### config.mk
export PLATFORM = asap7
export DESIGN_NAME = perf_monitor_flat
export DESIGN_NICKNAME = d
export VERILOG_FILES = /design/src/rtl/perf_monitor_if.sv /design/src/rtl/perf_monitor.sv /design/src/flat_wrapper.sv
export SDC_FILE = /design/constraint.sdc
export NUM_CORES = 1
export LEC_CHECK = 0
export BUFFER_PORTS_ARGS = -buffer_cell BUFx2_ASAP7_75t_R
export CAP_MARGIN = 20
export CORE_ASPECT_RATIO = 0.8
export CORE_MARGIN = 1
export CORE_UTILIZATION = 60
export CORNER = TC
export DETAILED_ROUTE_END_ITERATION = 8
export HOLD_SLACK_MARGIN = 2.0
export PLACE_DENSITY = 0.83
export SYNTH_ARGS = -nofsm -noshare
export SYNTH_HDL_FRONTEND = slang
export SYNTH_SLANG_ARGS = --single-unit
### constraint.sdc
# times in ps, capacitances in fF
create_clock -name clk -period 2650 [get_ports clk]
set_input_delay 397.5 -clock clk [delete_from_list [all_inputs] [get_ports clk]]
set_output_delay 397.5 -clock clk [all_outputs]
set_load 5 [all_outputs]
### src/rtl/perf_monitor_if.sv
// Bundles the control, event, readback and status signals of perf_monitor.
// The monitor itself connects through the slave view; a host or driver uses master.
interface perf_monitor_if #(
   parameter int NCH = 4,
   parameter int CW  = 32,
   parameter int PCW = 16
);
   logic           start;
   logic           stop;
   logic           clear;
   logic [NCH-1:0] event_in;
   logic [PCW-1:0] pc;
   logic           snap_req;
   logic [3:0]     rd_sel;
   logic [CW-1:0]  rd_data;
   logic [CW-1:0]  cycle_count;
   logic [PCW-1:0] final_pc;
   logic [NCH-1:0] ovf;
   logic [1:0]     state;
   logic           done;

   modport master (
      output start, stop, clear, event_in, pc, snap_req, rd_sel,
      input  rd_data, cycle_count, final_pc, ovf, state, done
   );

   modport slave (
      input  start, stop, clear, event_in, pc, snap_req, rd_sel,
      output rd_data, cycle_count, final_pc, ovf, state, done
   );
endinterface

### src/rtl/perf_monitor.sv
// Performance monitor: NCH saturating event counters, a run-length cycle counter,
// a shadow snapshot bank, and final-PC capture, all sequenced by an IDLE/RUN/HALT FSM.
// A MAX_CYCLES value that does not fit in CW bits never matches the cycle counter,
// so no timeout occurs; the cycle counter then holds at all-ones once it gets there.
module perf_monitor #(
   parameter int NCH        = 4,
   parameter int CW         = 32,
   parameter int PCW        = 16,
   parameter int MAX_CYCLES = 5000
) (
   input  logic          clk,
   input  logic          rst,
   perf_monitor_if.slave bus
);

   localparam logic [1:0]    ST_IDLE = 2'd0;
   localparam logic [1:0]    ST_RUN  = 2'd1;
   localparam logic [1:0]    ST_HALT = 2'd2;
   localparam logic [CW-1:0] CNT_MAX = '1;
   localparam logic [32:0]   MAX_W   = 33'(MAX_CYCLES);

   logic [1:0]     state_q, state_d;
   logic [CW-1:0]  cycle_q, cycle_d;
   logic [PCW-1:0] final_pc_q, final_pc_d;
   logic [NCH-1:0] ovf_q, ovf_d;
   logic [CW-1:0]  cnt_q    [NCH];
   logic [CW-1:0]  cnt_d    [NCH];
   logic [CW-1:0]  shadow_q [NCH];
   logic [CW-1:0]  shadow_d [NCH];
   logic [CW-1:0]  rd_data_q, rd_data_d;

   function automatic logic [CW-1:0] sat_inc(input logic [CW-1:0] v);
      return (v == CNT_MAX) ? v : v + CW'(1);
   endfunction

   // FSM sequencing plus counter, snapshot, overflow and final-PC next-state logic
   always_comb begin
      state_d    = state_q;
      cycle_d    = cycle_q;
      final_pc_d = final_pc_q;
      ovf_d      = ovf_q;
      for (int i = 0; i < NCH; i++) begin
         cnt_d[i]    = cnt_q[i];
         shadow_d[i] = shadow_q[i];
      end

      if (bus.clear) begin
         // clear beats start, stop and timeout
         state_d    = ST_IDLE;
         cycle_d    = '0;
         final_pc_d = '0;
         ovf_d      = '0;
         for (int i = 0; i < NCH; i++) begin
            cnt_d[i]    = '0;
            shadow_d[i] = '0;
         end
      end else begin
         case (state_q)
            ST_IDLE, ST_HALT: begin
               if (bus.start) begin
                  // a new run starts from a clean slate; final_pc is kept until next halt
                  state_d = ST_RUN;
                  cycle_d = '0;
                  ovf_d   = '0;
                  for (int i = 0; i < NCH; i++) begin
                     cnt_d[i]    = '0;
                     shadow_d[i] = '0;
                  end
               end
            end
            ST_RUN: begin
               cycle_d = sat_inc(cycle_q);
               for (int i = 0; i < NCH; i++) begin
                  if (bus.event_in[i]) begin
                     if (cnt_q[i] == CNT_MAX) ovf_d[i] = 1'b1;
                     cnt_d[i] = sat_inc(cnt_q[i]);
                  end
               end
               // snapshot holds the values including this edge's increments
               if (bus.snap_req) begin
                  for (int i = 0; i < NCH; i++) shadow_d[i] = cnt_d[i];
               end
               // stop and timeout together are just one halt
               if (bus.stop || (33'(cycle_d) == MAX_W)) begin
                  state_d    = ST_HALT;
                  final_pc_d = bus.pc;
               end
            end
            default: state_d = ST_IDLE;
         endcase
      end
   end

   // Readback mux: shadow bank while running, live counters otherwise, zero when out of range
   always_comb begin
      rd_data_d = '0;
      for (int i = 0; i < NCH; i++) begin
         if (bus.rd_sel == 4'(i)) begin
            rd_data_d = (state_q == ST_RUN) ? shadow_q[i] : cnt_q[i];
         end
      end
   end

   // State registers with asynchronous reset that abandons any run in progress
   always_ff @(posedge clk or posedge rst) begin
      if (rst) begin
         state_q    <= ST_IDLE;
         cycle_q    <= '0;
         final_pc_q <= '0;
         ovf_q      <= '0;
         rd_data_q  <= '0;
         for (int i = 0; i < NCH; i++) begin
            cnt_q[i]    <= '0;
            shadow_q[i] <= '0;
         end
      end else begin
         state_q    <= state_d;
         cycle_q    <= cycle_d;
         final_pc_q <= final_pc_d;
         ovf_q      <= ovf_d;
         rd_data_q  <= rd_data_d;
         for (int i = 0; i < NCH; i++) begin
            cnt_q[i]    <= cnt_d[i];
            shadow_q[i] <= shadow_d[i];
         end
      end
   end

   assign bus.state       = state_q;
   assign bus.done        = (state_q == ST_HALT);
   assign bus.cycle_count = cycle_q;
   assign bus.final_pc    = final_pc_q;
   assign bus.ovf         = ovf_q;
   assign bus.rd_data     = rd_data_q;

endmodule

### src/flat_wrapper.sv
// flat-port wrapper written by rule: the top's interface ports become plain ports
module perf_monitor_flat 
#(
   parameter int NCH        = 4,
   parameter int CW         = 32,
   parameter int PCW        = 16,
   parameter int MAX_CYCLES = 5000
)
  (clk, rst, bus_start, bus_stop, bus_clear, bus_event_in, bus_pc, bus_snap_req, bus_rd_sel, bus_rd_data, bus_cycle_count, bus_final_pc, bus_ovf, bus_state, bus_done);
  perf_monitor_if #(.NCH(NCH), .CW(CW), .PCW(PCW)) bus_i ();
  input  logic clk;
  input  logic rst;
  input wire logic [$bits(bus_i.start)-1:0] bus_start;
  input wire logic [$bits(bus_i.stop)-1:0] bus_stop;
  input wire logic [$bits(bus_i.clear)-1:0] bus_clear;
  input wire logic [$bits(bus_i.event_in)-1:0] bus_event_in;
  input wire logic [$bits(bus_i.pc)-1:0] bus_pc;
  input wire logic [$bits(bus_i.snap_req)-1:0] bus_snap_req;
  input wire logic [$bits(bus_i.rd_sel)-1:0] bus_rd_sel;
  output wire logic [$bits(bus_i.rd_data)-1:0] bus_rd_data;
  output wire logic [$bits(bus_i.cycle_count)-1:0] bus_cycle_count;
  output wire logic [$bits(bus_i.final_pc)-1:0] bus_final_pc;
  output wire logic [$bits(bus_i.ovf)-1:0] bus_ovf;
  output wire logic [$bits(bus_i.state)-1:0] bus_state;
  output wire logic [$bits(bus_i.done)-1:0] bus_done;
  assign bus_i.start = bus_start;
  assign bus_i.stop = bus_stop;
  assign bus_i.clear = bus_clear;
  assign bus_i.event_in = bus_event_in;
  assign bus_i.pc = bus_pc;
  assign bus_i.snap_req = bus_snap_req;
  assign bus_i.rd_sel = bus_rd_sel;
  assign bus_rd_data = bus_i.rd_data;
  assign bus_cycle_count = bus_i.cycle_count;
  assign bus_final_pc = bus_i.final_pc;
  assign bus_ovf = bus_i.ovf;
  assign bus_state = bus_i.state;
  assign bus_done = bus_i.done;
  perf_monitor #(.NCH(NCH), .CW(CW), .PCW(PCW), .MAX_CYCLES(MAX_CYCLES)) u_core (.clk(clk), .rst(rst), .bus(bus_i));
endmodule
### asap7_excerpts/config.mk
# From asap7/config.mk (excerpt)
# A value set with ?= is a default, which the design's own settings replace.
export DONT_USE_CELLS          = *x1p*_ASAP7* *xp*_ASAP7*
export DONT_USE_CELLS          += SDF* ICG*
export PLACE_DENSITY ?= 0.60
export MIN_ROUTING_LAYER       ?= M2
export MIN_CLK_ROUTING_LAYER   ?= M4
export MAX_ROUTING_LAYER       ?= M7
### asap7_excerpts/tech.lef
# From asap7/lef/asap7_tech_1x_201209.lef (excerpt)
LAYER M1
  TYPE ROUTING ;
  DIRECTION VERTICAL ;
  PITCH 0.036 ;
  WIDTH 0.018 ;
END M1
LAYER M2
  TYPE ROUTING ;
  DIRECTION HORIZONTAL ;
  WIDTH 0.018 ;
  PITCH 0.045 0.036 ;
END M2
LAYER M3
  TYPE ROUTING ;
  DIRECTION VERTICAL ;
  PITCH 0.036 ;
  WIDTH 0.018 ;
END M3
LAYER M4
  TYPE ROUTING ;
  DIRECTION HORIZONTAL ;
  PITCH 0.048 ;
  WIDTH 0.024 ;
END M4
LAYER M5
  TYPE ROUTING ;
  DIRECTION VERTICAL ;
  PITCH 0.048 ;
  WIDTH 0.024 ;
END M5
LAYER M6
  TYPE ROUTING ;
  DIRECTION HORIZONTAL ;
  PITCH 0.064 ;
  WIDTH 0.032 ;
END M6
LAYER M7
  TYPE ROUTING ;
  DIRECTION VERTICAL ;
  PITCH 0.064 ;
  WIDTH 0.032 ;
  TYPE ROUTING ;
  DIRECTION VERTICAL ;
END M7
# From asap7/lef/asap7sc7p5t_28_R_1x_220121a.lef (excerpt)
SITE asap7sc7p5t
  CLASS CORE ;
  SIZE 0.054 BY 0.270 ;
END asap7sc7p5t
### asap7_excerpts/setRC.tcl
# From asap7/setRC.tcl (excerpt)
# Resistance in kohm and capacitance in fF, per um of wire. Final timing uses extracted values instead.
set_layer_rc -layer M2 -resistance 4.62311E-02 -capacitance 1.84542E-01
set_layer_rc -layer M3 -resistance 3.63251E-02 -capacitance 1.53955E-01
set_layer_rc -layer M4 -resistance 2.03083E-02 -capacitance 1.89434E-01
set_layer_rc -layer M5 -resistance 1.93005E-02 -capacitance 1.71593E-01
set_layer_rc -layer M6 -resistance 1.18619E-02 -capacitance 1.76146E-01
set_layer_rc -layer M7 -resistance 1.25311E-02 -capacitance 1.47030E-01
set_wire_rc -signal -resistance 3.23151E-02 -capacitance 1.73323E-01
set_wire_rc -clock -resistance 5.13971E-02 -capacitance 1.44549E-01
### asap7_excerpts/cells.lib
/* Parts of the Liberty data used for synthesis and timing (excerpt, values as in the source).
   Cells: for some kinds of gate, the type with the most instances after synthesis (run 1). It also
   covers part of the worst setup path after synthesis (run 1). Delay tables are given for some arcs
   of that path, cut to the rows and columns near its slews and loads. Where several tables fit an
   arc's edges, the slowest sets its delay; tables that set no delay on this path are left out.
   Further tables are examples, with their first few index points only. Units and nominal
   conditions, the same in each file, are given once. Everything else is left out. */
/* asap7/lib/NLDM/asap7sc7p5t_AO_RVT_TT_nldm_211120.lib.gz */
library (asap7sc7p5t_AO_RVT_TT_nldm_211120) {
  delay_model : table_lookup;
  capacitive_load_unit (1,ff);
  leakage_power_unit : "1pW";
  time_unit : "1ps";
  voltage_unit : "1V";
  input_threshold_pct_fall : 50;
  input_threshold_pct_rise : 50;
  nom_temperature : 25;
  nom_voltage : 0.7;
  output_threshold_pct_fall : 50;
  output_threshold_pct_rise : 50;
  slew_lower_threshold_pct_fall : 10;
  slew_lower_threshold_pct_rise : 10;
  slew_upper_threshold_pct_fall : 90;
  slew_upper_threshold_pct_rise : 90;
  operating_conditions (PVT_0P7V_25C) {
    process : 1;
    temperature : 25;
    voltage : 0.7;
  }
  lu_table_template (delay_template_7x7_x1) {
    variable_1 : input_net_transition;
    variable_2 : total_output_net_capacitance;
  }
  power_lut_template (power_template_7x7_x1) {
    variable_1 : input_transition_time;
    variable_2 : total_output_net_capacitance;
  }
  cell (AO21x1_ASAP7_75t_R) {
    area : 0.08748;
    leakage_power () {
      value : 121.333;
    }
    pin (Y) {
      direction : output;
      function : "(A1 * A2) + (B)";
      timing () {
        related_pin : "B";
        timing_sense : positive_unate;
        timing_type : combinational;
        when : "(!A1 * A2)";
        cell_fall (delay_template_7x7_x1) {
          index_1 ("10, 20, 40, 80");
          index_2 ("0.72, 1.44");
          values ( \
            "22.0584, 25.1099", \
            "24.6174, 27.6486", \
            "28.9417, 32.0751", \
            "35.149, 38.4277" \
          );
        }
      }
      internal_power () {
        related_pin : "B";
        when : "(!A1 * !A2)";
        rise_power (power_template_7x7_x1) {
          index_1 ("5, 10");
          index_2 ("0.72, 1.44, 2.88");
          values ( \
            "0.101072, 0.105126, 0.108445", \
            "0.096912, 0.100737, 0.104178" \
          );
        }
      }
    }
    pin (A1) {
      direction : input;
      capacitance : 0.556025;
    }
    pin (A2) {
      direction : input;
      capacitance : 0.57002;
    }
    pin (B) {
      direction : input;
      capacitance : 0.570737;
    }
  }
}
/* asap7/lib/NLDM/asap7sc7p5t_INVBUF_RVT_TT_nldm_220122.lib.gz */
library (asap7sc7p5t_INVBUF_RVT_TT_nldm_211120) {
  lu_table_template (delay_template_7x7_x1) {
    variable_1 : input_net_transition;
    variable_2 : total_output_net_capacitance;
  }
  cell (BUFx2_ASAP7_75t_R) {
    area : 0.0729;
    pin (Y) {
      direction : output;
      function : "A";
      timing () {
        related_pin : "A";
        timing_sense : positive_unate;
        timing_type : combinational;
        cell_fall (delay_template_7x7_x1) {
          index_1 ("5, 10, 20, 40, 80");
          index_2 ("2.88, 5.76, 11.52, 23.04, 46.08");
          values ( \
            "21.5177, 26.7805, 36.4587, 55.2937, 92.8053", \
            "23.2247, 28.4881, 38.1668, 57.0363, 94.5265", \
            "26.8191, 32.0155, 41.7962, 60.6564, 98.2173", \
            "33.4216, 38.7057, 48.4234, 67.1997, 104.667", \
            "42.5447, 48.1008, 57.9234, 76.8625, 114.324" \
          );
        }
      }
    }
    pin (A) {
      direction : input;
      capacitance : 0.534279;
    }
  }
  cell (INVx1_ASAP7_75t_R) {
    area : 0.04374;
    leakage_power () {
      value : 51.1588;
    }
    pin (Y) {
      direction : output;
      function : "!A";
    }
    pin (A) {
      direction : input;
      capacitance : 0.619928;
    }
  }
}
/* asap7/lib/NLDM/asap7sc7p5t_OA_RVT_TT_nldm_211120.lib.gz */
library (asap7sc7p5t_OA_RVT_TT_nldm_211120) {
  lu_table_template (delay_template_7x7_x1) {
    variable_1 : input_net_transition;
    variable_2 : total_output_net_capacitance;
  }
  cell (OA21x2_ASAP7_75t_R) {
    area : 0.10206;
    pin (Y) {
      direction : output;
      function : "(A1 * B) + (A2 * B)";
      timing () {
        related_pin : "B";
        timing_sense : positive_unate;
        timing_type : combinational;
        when : "(A1 * !A2)";
        cell_fall (delay_template_7x7_x1) {
          index_1 ("10, 20, 40");
          index_2 ("1.44, 2.88");
          values ( \
            "18.7101, 21.695", \
            "22.3075, 25.2924", \
            "28.3945, 31.4929" \
          );
        }
      }
    }
    pin (A1) {
      direction : input;
      capacitance : 0.554684;
    }
    pin (A2) {
      direction : input;
      capacitance : 0.584891;
    }
    pin (B) {
      direction : input;
      capacitance : 0.572654;
    }
  }
  cell (OAI22x1_ASAP7_75t_R) {
    area : 0.1458;
    pin (Y) {
      direction : output;
      function : "(!A1 * !A2) + (!B1 * !B2)";
      timing () {
        related_pin : "A2";
        timing_sense : negative_unate;
        timing_type : combinational;
        when : "(!A1 * B1 * !B2)";
        cell_rise (delay_template_7x7_x1) {
          index_1 ("20, 40, 80, 160");
          index_2 ("0.72, 1.44, 2.88");
          values ( \
            "14.684, 17.8365, 23.6511", \
            "18.8401, 23.1228, 30.1927", \
            "24.7827, 30.311, 39.7109", \
            "32.9309, 40.2357, 52.7189" \
          );
        }
      }
    }
    pin (A1) {
      direction : input;
      capacitance : 1.07027;
    }
    pin (A2) {
      direction : input;
      capacitance : 1.2082;
    }
    pin (B1) {
      direction : input;
      capacitance : 0.978748;
    }
    pin (B2) {
      direction : input;
      capacitance : 1.12179;
    }
  }
}
/* asap7/lib/NLDM/asap7sc7p5t_SEQ_RVT_TT_nldm_220123.lib */
library (asap7sc7p5t_SEQ_RVT_TT_nldm_220123) {
  power_lut_template (passive_power_template_7x1) {
    variable_1 : input_transition_time;
  }
  cell (DFFASRHQNx1_ASAP7_75t_R) {
    area : 0.37908;
    leakage_power () {
      value : 288.555;
    }
    pin (QN) {
      direction : output;
      function : "IQN";
    }
    pin (CLK) {
      direction : input;
      capacitance : 0.462899;
      internal_power () {
        when : "(!D * !RESETN * !SETN * !QN)";
        rise_power (passive_power_template_7x1) {
          index_1 ("5, 10");
          values ( \
            "0.267014, 0.264108" \
          );
        }
      }
    }
    pin (D) {
      direction : input;
      capacitance : 0.561679;
    }
    pin (RESETN) {
      direction : input;
      capacitance : 0.73979;
    }
    pin (SETN) {
      direction : input;
      capacitance : 1.07945;
    }
    ff (IQN,IQNN) {
      clear : "!SETN";
      clocked_on : "CLK";
      next_state : "!D";
      preset : "!RESETN";
    }
  }
}
Use of the excerpt's cells after synthesis (run 1)
{"cell": "DFFASRHQNx1", "n": 342, "total_area_um2": 129.645}
{"cell": "INVx1", "n": 298, "total_area_um2": 13.035}
{"cell": "AO21x1", "n": 173, "total_area_um2": 15.134}
{"cell": "BUFx2", "n": 157, "total_area_um2": 11.445}
{"cell": "OA21x2", "n": 53, "total_area_um2": 5.409}
{"cell": "OAI22x1", "n": 27, "total_area_um2": 3.937}
{"cell": "types not in the excerpt (32)", "n": 1119, "total_area_um2": 119.162}
{"cell": "all cells", "n": 2169, "total_area_um2": 297.767}

Slew, load and delay along the worst setup path after synthesis (run 1)
OpenSTA, ideal clock, no wires.
{"block": "synth_launch", "path_type": "input -> register", "port_arrival_ps": 397.5}
{"cell": "BUFx2", "pins": "A->Y", "edge_in_out": "fall->fall", "input_transition_ps": 0.0, "fanout": 8, "load_fF": 4.45, "arc_delay_ps": 22.7}
{"cell": "AO21x1", "pins": "B->Y", "edge_in_out": "fall->fall", "input_transition_ps": 19.4, "fanout": 1, "load_fF": 0.53, "arc_delay_ps": 23.7}
{"cell": "BUFx2", "pins": "A->Y", "edge_in_out": "fall->fall", "input_transition_ps": 8.8, "fanout": 10, "load_fF": 9.92, "arc_delay_ps": 35.1}
{"cell": "AO21x1", "pins": "B->Y", "edge_in_out": "fall->fall", "input_transition_ps": 37.2, "fanout": 1, "load_fF": 0.53, "arc_delay_ps": 27.5}
{"cell": "BUFx2", "pins": "A->Y", "edge_in_out": "fall->fall", "input_transition_ps": 9.3, "fanout": 5, "load_fF": 3.42, "arc_delay_ps": 24.0}
{"cell": "OA21x2", "pins": "B->Y", "edge_in_out": "fall->fall", "input_transition_ps": 16.1, "fanout": 1, "load_fF": 0.53, "arc_delay_ps": 19.0}
{"cell": "BUFx2", "pins": "A->Y", "edge_in_out": "fall->fall", "input_transition_ps": 8.5, "fanout": 7, "load_fF": 4.21, "arc_delay_ps": 25.1}
{"cell": "BUFx2", "pins": "A->Y", "edge_in_out": "fall->fall", "input_transition_ps": 18.6, "fanout": 10, "load_fF": 7.32, "arc_delay_ps": 34.2}
{"cell": "BUFx2", "pins": "A->Y", "edge_in_out": "fall->fall", "input_transition_ps": 28.8, "fanout": 10, "load_fF": 12.06, "arc_delay_ps": 45.6}
{"cell": "OAI22x1", "pins": "A2->Y", "edge_in_out": "fall->rise", "input_transition_ps": 44.4, "fanout": 1, "load_fF": 0.56, "arc_delay_ps": 18.5}
{"block": "synth_path_end", "t_arrival_ps": 672.9, "t_required_ps": 2622.9, "setup_slack_ps": 1949.9}

==> run summary, run 1 <==
• **result of the run** finished clean
• **Synth Register Bits** 342
• **M3 demand-to-capacity share in global routing** 28.99%
• **Worst Setup Start Kind** flop
• **fraction of layout cells with a size suffix above 1** 22.40%
• **cell area after placement** 315.5 um2
• **accumulated negative setup slack** 0 ps
• **post-layout power** 0.2528 mW
• **Max IR drop VDD** 0.4313 mV
• **number of port buffers** 116
• **number of nets in the final layout** 2535
• **detailed-route vias per instance** 8.701
• **Final Cycle Share** 31.32%
• **Initial Utilization** 60.82%
• **depth of the most critical reg-to-reg path** 7
• **Sequential Area** 129.6 um2
• **clock insertion delay at the later pin of the skew report** 95 ps
• **area used by multi-input combinational logic** 143.1 um2
• **first-pass GRT wire length** 11030 um
• **Fin. Hold Viols** 0
• **number of antenna cells inserted** 0
• **xor/xnor share of the synthesized area** 3.991%
• **transition time at the pin with the least slew margin** 319.1 ps
• **Final setup viols** 0
• **number of top-level pins** 117
• **busiest grt layer** M2
• **Die ar.** 589.9 um2
• **share of synthesized cell area in and, or, nand and nor gates** 20.80%
• **async set or reset register ratio after synthesis** 100.0%
• **pwr/cell area** 781.1 nW/um2
• **pin count of the biggest net entering global routing** 141
• **distinct cell type count of the synthesized netlist** 38
• **Worst Path Arrival** 432 ps
• **commonest cells after routing, fill and taps aside** 342 x DFFASRHQNx1, 342 x TIEHIx1, 297 x INVx1
• **cell area after layout** 323.6 um2
• **Worst Hold Slack** 57.81 ps
• **synthesized area per cell** 0.1373 um2
• **maximum frequency from static timing analysis** 1205 MHz
• **number of instances resized during post-cts repair** 0
• **Post-DRT Antenna Nets** 0
• **number of clock buffers inserted by TritonCTS** 19
• **maximum clock insertion buffer count** 3
• **Root Driver** BUFx8
• **max cap viols** 0
• **placement row count** 73
• **complex-gate fraction of the synthesized area** 23.25%
• **class of the most critical setup path** reg -> out
• **Warnings, synthesis** 1
• **setup skew after layout** 11.13 ps
• **Final GP Congestion** 0.6078
• **combinational family with the most area after synthesis** compound AO/OA/AOI/OAI gates
• **number of max-slew violations in the final report** 0
• **global router's overall resource usage** 14.32%
• **worst-path fanout max** 18
• **area growth from synthesis to layout** 8.677%
• **Routed WL** 7224 um
• **HPWL reported at the end of detailed placement** 4743 um
• **start point of the critical path** u_core.bus.state[1]
• **Via Count** 23179
• **horizontal extent of the die** 26.91 um
• **number of clock sinks** 342
• **Pleak** 244.7 nW
• **M2 global-route usage** 35.64%
• **average detailed-routed wire length per instance** 2.712 um
• **critical path capture point type** output pin
• **First-pass DRT Iterations** 5
• **required time of the critical path** 2253 ps
• **fraction of the yosys area taken by sequential cells** 43.54%
• **worst min-delay path category** reg -> reg
• **via count of the first global-routing pass** 20088
• **final critical-path required period** 829.9 ps
• **Gate Count Post-Synth** 2169
• **RSZ-0062 raised after global routing** false
• **relative slew slack** 0.2689%
• **clock tree from TritonCTS** built
• **worst hold path stage count** 1
• **clock transition at the register clock pins on the worst setup and hold paths after CTS** 22 ps
• **Die Ht** 21.93 um
• **number of setup buffers added after CTS** 0
• **grt total ovfl** 0
• **Floorplan Core Area** 489.6 um2
• **launch instance of the worst register-to-register path** u_core.bus.cycle_count[0]
• **total number of H-tree levels** 1
• **CTS Hold Buffers Added** 0
• **cell area after synthesis** 297.8 um2
• **Adder-Cell Fraction of Synth Area** 0%
• **M4 Usage GRT** 3.505%
• **layout filler cell count** 2506
• **dominant register cell in the synthesized netlist** DFFASRHQNx1
• **remaining design rule violation count** 0
• **Initial DRC Count** 825
• **beginning of the worst hold path** u_core.shadow_q[5]
-- final timing paths --
kind | end | slack, ps
max in group asynchronous | u_core.bus.cycle_count[17] | 2081
hold / removal | u_core.shadow_q[5] | 58
setup / recovery | bus_done | 1820
hold reg to reg | u_core.shadow_q[5] | 58
setup reg to reg | u_core.bus.final_pc[6] | 2057
min in group asynchronous | u_core.bus.rd_data[22] | 340
-- where the power goes --
| part | switching (mW) | internal [mW] | leakage [nW] |
|---|---|---|---|
| Combinational | 0.0313 | 0.0152 | 185 |
| Sequential | 0.00484 | 0.0910 | 48.6 |
| Clock | 0.0566 | 0.0535 | 11.4 |
-- through the flow --
| step | utilization, % | instances | setup WS, ps |
|---|---|---|---|
| floorplan | - | 2510 | 1303 |
| global placement | 64.43 | 2629 | 1753 |
| detailed placement | 64.43 | 2629 | 1752 |
| CTS | 66.01 | 2663 | 1824 |
| global route | 66.10 | 2664 | 1812 |
| finish | 66.10 | 2664 | 1820 |
-- state kept, by name, indices dropped and copies added, names as in the netlist --
signal	cells
u_core.bus.state	2
u_core.cnt_q	128
u_core.bus.rd_data	32
u_core.bus.ovf	4
u_core.bus.final_pc	16
u_core.bus.cycle_count	32
u_core.shadow_q	128
-- synthesized netlist by cell type, drive strengths merged, types with 44 or more instances --
library cell | n | share of area (%)
OA211 | 132 | 5.2
INV | 298 | 4.4
BUF | 162 | 4.0
AO32 | 77 | 3.0
AND3 | 63 | 1.9
XNOR2 | 70 | 3.8
OAI21 | 80 | 3.1
OA21 | 53 | 1.8
OR4 | 87 | 3.0
NAND2 | 143 | 4.2
AND2 | 67 | 2.0
OR3 | 139 | 4.1
NOR2 | 71 | 2.1
DFFASRHQN | 342 | 44
AO21 | 173 | 5.1
OR2 | 44 | 1.3
-- critical path, stage by stage (launching register included) --
cell and delay, ps:
DFFASRHQNx1 105, INVx1 107, BUFx3 60, AND2x2 30, BUFx2 30
-- kinds of logic (layout without fill, tap and decap cells) --
family / after synthesis / in the layout
flops: 342 / 342
buf+inv: 460 / 468
other cells: 1 / 342
simple gates: 671 / 671
compound gates: 621 / 621
xor+xnor: 74 / 74
-- layer usage --
metal,wire (um),up-vias
M2,2231,12756
M4,1259,210
M1,-,7914
M6,6,0
M3,3536,2293
M5,190,6
M7,0,-
-- area by class of cell --
cell class | instances | area share (%)
Multi-Input combinational cell | 1366 | 44.21
Sequential cell | 342 | 40.06
Tie cell | 342 | 4.623
Inverter | 298 | 4.041
Timing Repair Buffer | 136 | 3.370
Clock buffer | 23 | 1.982
Tap cell | 146 | 1.316
Clock inverter | 11 | 0.3965
Power figures use the tool's default switching activity.
==> inputs of run 2 (changes only) <==
==> constraint.sdc (replaced) <==
# times in ps, capacitances in fF
create_clock -name clk -period 860 [get_ports clk]
set_input_delay 129 -clock clk [delete_from_list [all_inputs] [get_ports clk]]
set_output_delay 129 -clock clk [all_outputs]
set_load 5 [all_outputs]
==> run 2 against run 1 <==
The run now ends with max-slew violations unresolved. Sequential power grew to 3.1 times the previous value. Routed wire length shrank 2.3%. Worst hold slack lost 10 ps. Global-route usage shrank 0.39 points. Cell count is essentially flat. Sequential share of layout area is essentially flat. Highest routed layer unchanged.
==> run summary, run 2 (synthesis gave the netlist of run 1 again) <==
• **result of the run** finished, violations left
• **violated checks** max-slew violations
• **Combinational Power Share** 18.0%
• **First-pass DRT Iterations** 4
• **area growth from synthesis to layout** 8.667%
• **final worst setup slack** 292.2 ps
• **critical path's most frequent cell** OR5x1
• **Final setup viols** 0
• **Clock power frac** 44.5%
• **largest registers** u_core.cnt_q x128, u_core.shadow_q x128
• **crit-path cells** OR5x1 > OR3x1 > OR4x1 > AO22x1 > OR5x1 > OR5x1 > NAND2x1 > AO222x2
• **number of setup buffers added after CTS** 0
• **Post-DRT Antenna Nets** 0
• **cell area after layout** 323.6 um2
• **worst-path fanout max** 17
• **number of clock sinks** 342
• **P_int** 0.5087 mW
• **Fin. Hold Viols** 0
• **cell area after placement** 315.7 um2
• **slowest stage cell on the critical path** OR5x1
• **first-pass GRT wire length** 10750 um
• **number of nets in the final layout** 2534
• **number of instances resized during post-cts repair** 0
• **Pleak** 245.1 nW
• **max cap viols** 0
• **RSZ-0062 raised after global routing** false
• **Max IR drop VDD** 1.372 mV
• **sequential cell fraction of total power** 37.5%
• **Die Ht** 21.93 um
• **Via Count** 22882
• **class of the most critical setup path** reg -> reg
• **Initial Utilization** 60.82%
• **remaining design rule violation count** 0
• **worst slack after detailed placement** 269.6 ps
• **fraction of layout cells with a size suffix above 1** 22.37%
• **global router's overall resource usage** 13.93%
• **grt total ovfl** 0
• **placement row count** 73
• **Final GP Congestion** 0.6159
• **clock insertion delay at the later pin of the skew report** 96 ps
• **total number of H-tree levels** 1
• **Root Driver** BUFx8
• **accumulated negative setup slack** 0 ps
• **Worst Setup Start Kind** flop
• **CTS Hold Buffers Added** 0
• **number of antenna cells inserted** 0
• **critical path capture point type** flop
• **horizontal extent of the die** 26.91 um
• **average detailed-routed wire length per instance** 2.652 um
• **Final Cycle Share** 66.02%
• **HPWL reported at the end of detailed placement** 4642 um
• **switching component of the power** 0.2788 mW
• **number of clock buffers inserted by TritonCTS** 19
• **number of max-slew violations in the final report** 71
• **detailed-route vias per instance** 8.593
• **clock transition at the register clock pins on the worst setup and hold paths after CTS** 19 ps
• **Die ar.** 589.9 um2
• **pin count of the biggest net entering global routing** 164
• **number of top-level pins** 117
• **worst min-delay path category** in -> async
• **Routed WL** 7061 um
• **share of the core filled with cells in the final layout** 66.09%
• **via count of the first global-routing pass** 19883
• **pwr/cell area** 2435 nW/um2
• **post-layout power** 0.7878 mW
• **sw frac** 35.40%
• **Initial DRC Count** 848
• **relative slew slack** -10.12%
• **Worst Path Arrival** 636 ps
• **number of port buffers** 116
• **maximum frequency from static timing analysis** 1761 MHz
• **commonest cells after routing, fill and taps aside** 342 x DFFASRHQNx1, 342 x TIEHIx1, 297 x INVx1
• **maximum clock insertion buffer count** 3
• **setup skew after layout** 12.46 ps
• **clock tree from TritonCTS** built
• **transition time at the pin with the least slew margin** 352.4 ps
• **required time of the critical path** 928 ps
• **final critical-path required period** 567.8 ps
• **max incr delay on CP** 89 ps
• **Floorplan Core Area** 489.6 um2
## run 2: cell count changes in the layout (fill, tap and decap cells not counted), sizes merged
| cell | change |
|---|---|
| BUF | +6 |
| CKINVDC | -1 |
| INV | -6 |
## run 2: critical path: cells and delay by family, from the launching register on
kind / cells / cell delay (ps)
and+or+nand+nor: 6 / 376
DFF: 1 / 81
AOI/OAI and AO/OA: 2 / 79
## run 2: power groups by stage
stage / clock network (mW) / registers (mW) / logic, mW
after floorplan: 0 / 0.296 / 0.128
after global placement: 0 / 0.302 / 0.137
after detailed placement: 0 / 0.303 / 0.139
after CTS: 0.350 / 0.296 / 0.139
after global routing: 0.363 / 0.296 / 0.147
final: 0.350 / 0.296 / 0.142
## run 2: final timing paths
kind,startpoint,end,slack (ps),depth (start not counted)
worst max-delay path,u_core.bus.cycle_count[0],u_core.bus.final_pc[3],292,8
worst min-delay path,rst,u_core.cnt_q[2],47,2
worst max register to register,u_core.bus.cycle_count[0],u_core.bus.final_pc[3],292,8
worst min register to register,u_core.shadow_q[75],u_core.shadow_q[75],58,1
max in group asynchronous,rst,u_core.cnt_q[79],575,3
min in group clk,u_core.shadow_q[75],u_core.shadow_q[75],58,1
## run 2: through the flow
step	hold WS, ps	std cells
after floorplan	54.75	2510
after global placement	56.69	2629
after detailed placement	58.41	2629
after CTS	58.04	2663
after global routing	51.96	2663
final	47.48	2663
## run 2: area by class of cell
cell class                      count  area, um2
Tie cell                          342      14.96
Inverter                          298      13.14
Clock inverter                      4     0.4520
Fill cell                        2423      166.0
Sequential cell                   342      129.6
Clock buffer                       30      7.421
Timing Repair Buffer              135      10.64
Multi-Input combinational cell   1366      143.1
Tap cell                          146      4.257
## run 2: metal layers
metal | vias up | wire (um) | global-route usage [%]
M2 | 12437 | 2171 | 34.20
M5 | 4 | 187 | 2.135
M7 | - | 0 | 0
M4 | 208 | 1281 | 4.076
M3 | 2321 | 3418 | 28.02
M1 | 7912 | - | -
M6 | 0 | 2 | 0
==> inputs of run 3 (changes only) <==
==> constraint.sdc (replaced) <==
# times in ps, capacitances in fF
create_clock -name clk -period 550 [get_ports clk]
set_input_delay 82.5 -clock clk [delete_from_list [all_inputs] [get_ports clk]]
set_output_delay 82.5 -clock clk [all_outputs]
set_load 5 [all_outputs]
==> run 3 against run 2 <==
The flow still finishes with violations (max-slew violations). Sequential share of layout area down 0.26 points. Cell count up 0.53%. Via count up 1.7%. Global-route usage up 0.43 points. Sequential cell count unchanged. Worst hold slack worse by 34 ps. Largest power group unchanged.
==> run summary, run 3 (synthesis gave the netlist of run 1 again) <==
• **Die ar.** 589.9 um2
• **global router's overall resource usage** 14.36%
• **reg2reg end** u_core.bus.rd_data[8]
• **share of the core filled with cells in the final layout** 66.52%
• **worst-path fanout max** 130
• **detailed-route vias per instance** 8.694
• **Floorplan Core Area** 489.6 um2
• **max cap viols** 0
• **transition time at the pin with the least slew margin** 459.4 ps
• **Final setup viols** 0
• **number of port buffers** 116
• **Post-DRT Antenna Nets** 0
• **Final Cycle Share** 95.13%
• **final critical-path required period** 523.2 ps
• **worst reg2reg setup slack** 27 ps
• **Initial DRC Count** 834
• **fraction of layout cells with a size suffix above 1** 22.84%
• **number of nets in the final layout** 2547
• **Die Ht** 21.93 um
• **layout filler cell count** 2401
• **Via Count** 23275
• **largest registers** u_core.cnt_q x128, u_core.shadow_q x128
• **launch instance of the worst register-to-register path** u_core.bus.state[1]
• **pwr/cell area** 3876 nW/um2
• **Routed WL** 7230 um
• **Worst Path Arrival** 608 ps
• **number of top-level pins** 117
• **pin count of the biggest net entering global routing** 164
• **clock insertion delay at the later pin of the skew report** 96 ps
• **maximum frequency from static timing analysis** 1911 MHz
• **maximum clock insertion buffer count** 3
• **commonest cells after routing, fill and taps aside** 342 x DFFASRHQNx1, 342 x TIEHIx1, 297 x INVx1
• **Max IR drop VDD** 2.717 mV
• **Worst Setup Start Kind** flop
• **relative slew slack** -43.56%
• **Fin. Hold Viols** 0
• **number of max-slew violations in the final report** 69
• **via count of the first global-routing pass** 20258
• **horizontal extent of the die** 26.91 um
• **RSZ-0062 raised after global routing** false
• **area growth from synthesis to layout** 9.367%
• **area used by multi-input combinational logic** 143.1 um2
• **accumulated negative setup slack** 0 ps
• **class of the most critical setup path** reg -> reg
• **Sequential Area** 129.6 um2
• **total number of H-tree levels** 1
• **critical path capture point type** flop
• **HPWL reported at the end of detailed placement** 4757 um
• **setup skew after layout** 12.06 ps
• **Pleak** 247.8 nW
• **remaining design rule violation count** 0
• **Root Driver** BUFx8
• **worst min-delay path category** in -> async
• **clock transition at the register clock pins on the worst setup and hold paths after CTS** 19 ps
• **Final GP Congestion** 0.6314
• **first-pass GRT wire length** 11030 um
• **violated checks** max-slew violations
• **number of setup buffers added after CTS** 0
• **number of clock sinks** 342
• **clock tree from TritonCTS** built
• **First-pass DRT Iterations** 4
• **required time of the critical path** 635 ps
• **number of clock buffers inserted by TritonCTS** 20
• **placement row count** 73
• **Initial Utilization** 60.82%
• **depth of the most critical reg-to-reg path** 4
• **average detailed-routed wire length per instance** 2.701 um
• **result of the run** finished, violations left
• **grt total ovfl** 0
• **number of antenna cells inserted** 0
## run 3: cell count changes in the layout (fill, tap and decap cells not counted), sizes merged
cell,before,now
BUF,165,176
CKINVDC,0,2
INV,302,303
## run 3: stage by stage
stage          instances  worst slack [ps]  hold slack (ps)  power, mW  area [um2]
5_1_grt             2677             17.65            14.49      1.294       325.7
3_3_place_gp        2640             29.60            56.29     0.6905       316.7
6_report            2677             26.80            13.92      1.262       325.7
3_5_place_dp        2640             20.52            58.33     0.6936       316.7
4_1_cts             2676             10.60            4.235      1.258       325.5
2_1_floorplan       2510            0.5703            54.75     0.6623       312.7
## run 3: how the worst max path moves through the flow
stage | startpoint | to | cells past startpoint | slack (ps)
2_1_floorplan | rst | u_core.bus.cycle_count[0] | 1 | 0.6
3_3_place_gp | u_core.bus.cycle_count[0] | u_core.bus.final_pc[1] | 9 | 30
3_5_place_dp | u_core.bus.cycle_count[0] | u_core.bus.final_pc[8] | 9 | 21
4_1_cts | u_core.bus.cycle_count[0] | u_core.bus.final_pc[8] | 9 | 11
5_1_grt | u_core.bus.cycle_count[0] | u_core.bus.final_pc[0] | 8 | 18
6_report | u_core.bus.state[1] | u_core.bus.rd_data[8] | 4 | 27
## run 3: timing repair
action                                  4_1_cts  5_1_grt
hold endpoints to repair                      0        4
hold buffers                                  0        1
endpoints found under the setup margin        0       13
resized for setup                             0        1
## run 3: where the power goes
group / switching, mW / internal [mW] / total (mW)
Combinational: 0.152 / 0.0754 / 0.228
Clock: 0.276 / 0.297 / 0.573
Sequential: 0.0232 / 0.438 / 0.462
Total: 0.451 / 0.811 / 1.26
## run 3: worst max-delay path, cell delays in order (launching register included)
cell	delay (ps)
DFFASRHQNx1	101
AND2x2	68
BUFx10	47
OA211x2	109
OR4x1	43
## run 3: routing by layer
layer,share of wire [%],routed length [um],vias up,GRT usage [%]
M1,-,-,7938,-
M2,30,2169,12724,35.33
M3,49,3540,2402,29.01
M4,18,1337,211,4.050
M5,2.5,183,0,2.108
M6,0,0,0,0
M7,0,0,-,0
## run 3: layout make-up
class,instances,area share (%)
tie cells,342,4.593
well taps,146,1.307
clock buffers,29,2.324
repair buffers,147,3.604
inverters,298,4.034
multi-input cells,1366,43.95
flip-flops and latches,342,39.81
clock inverters,7,0.3806
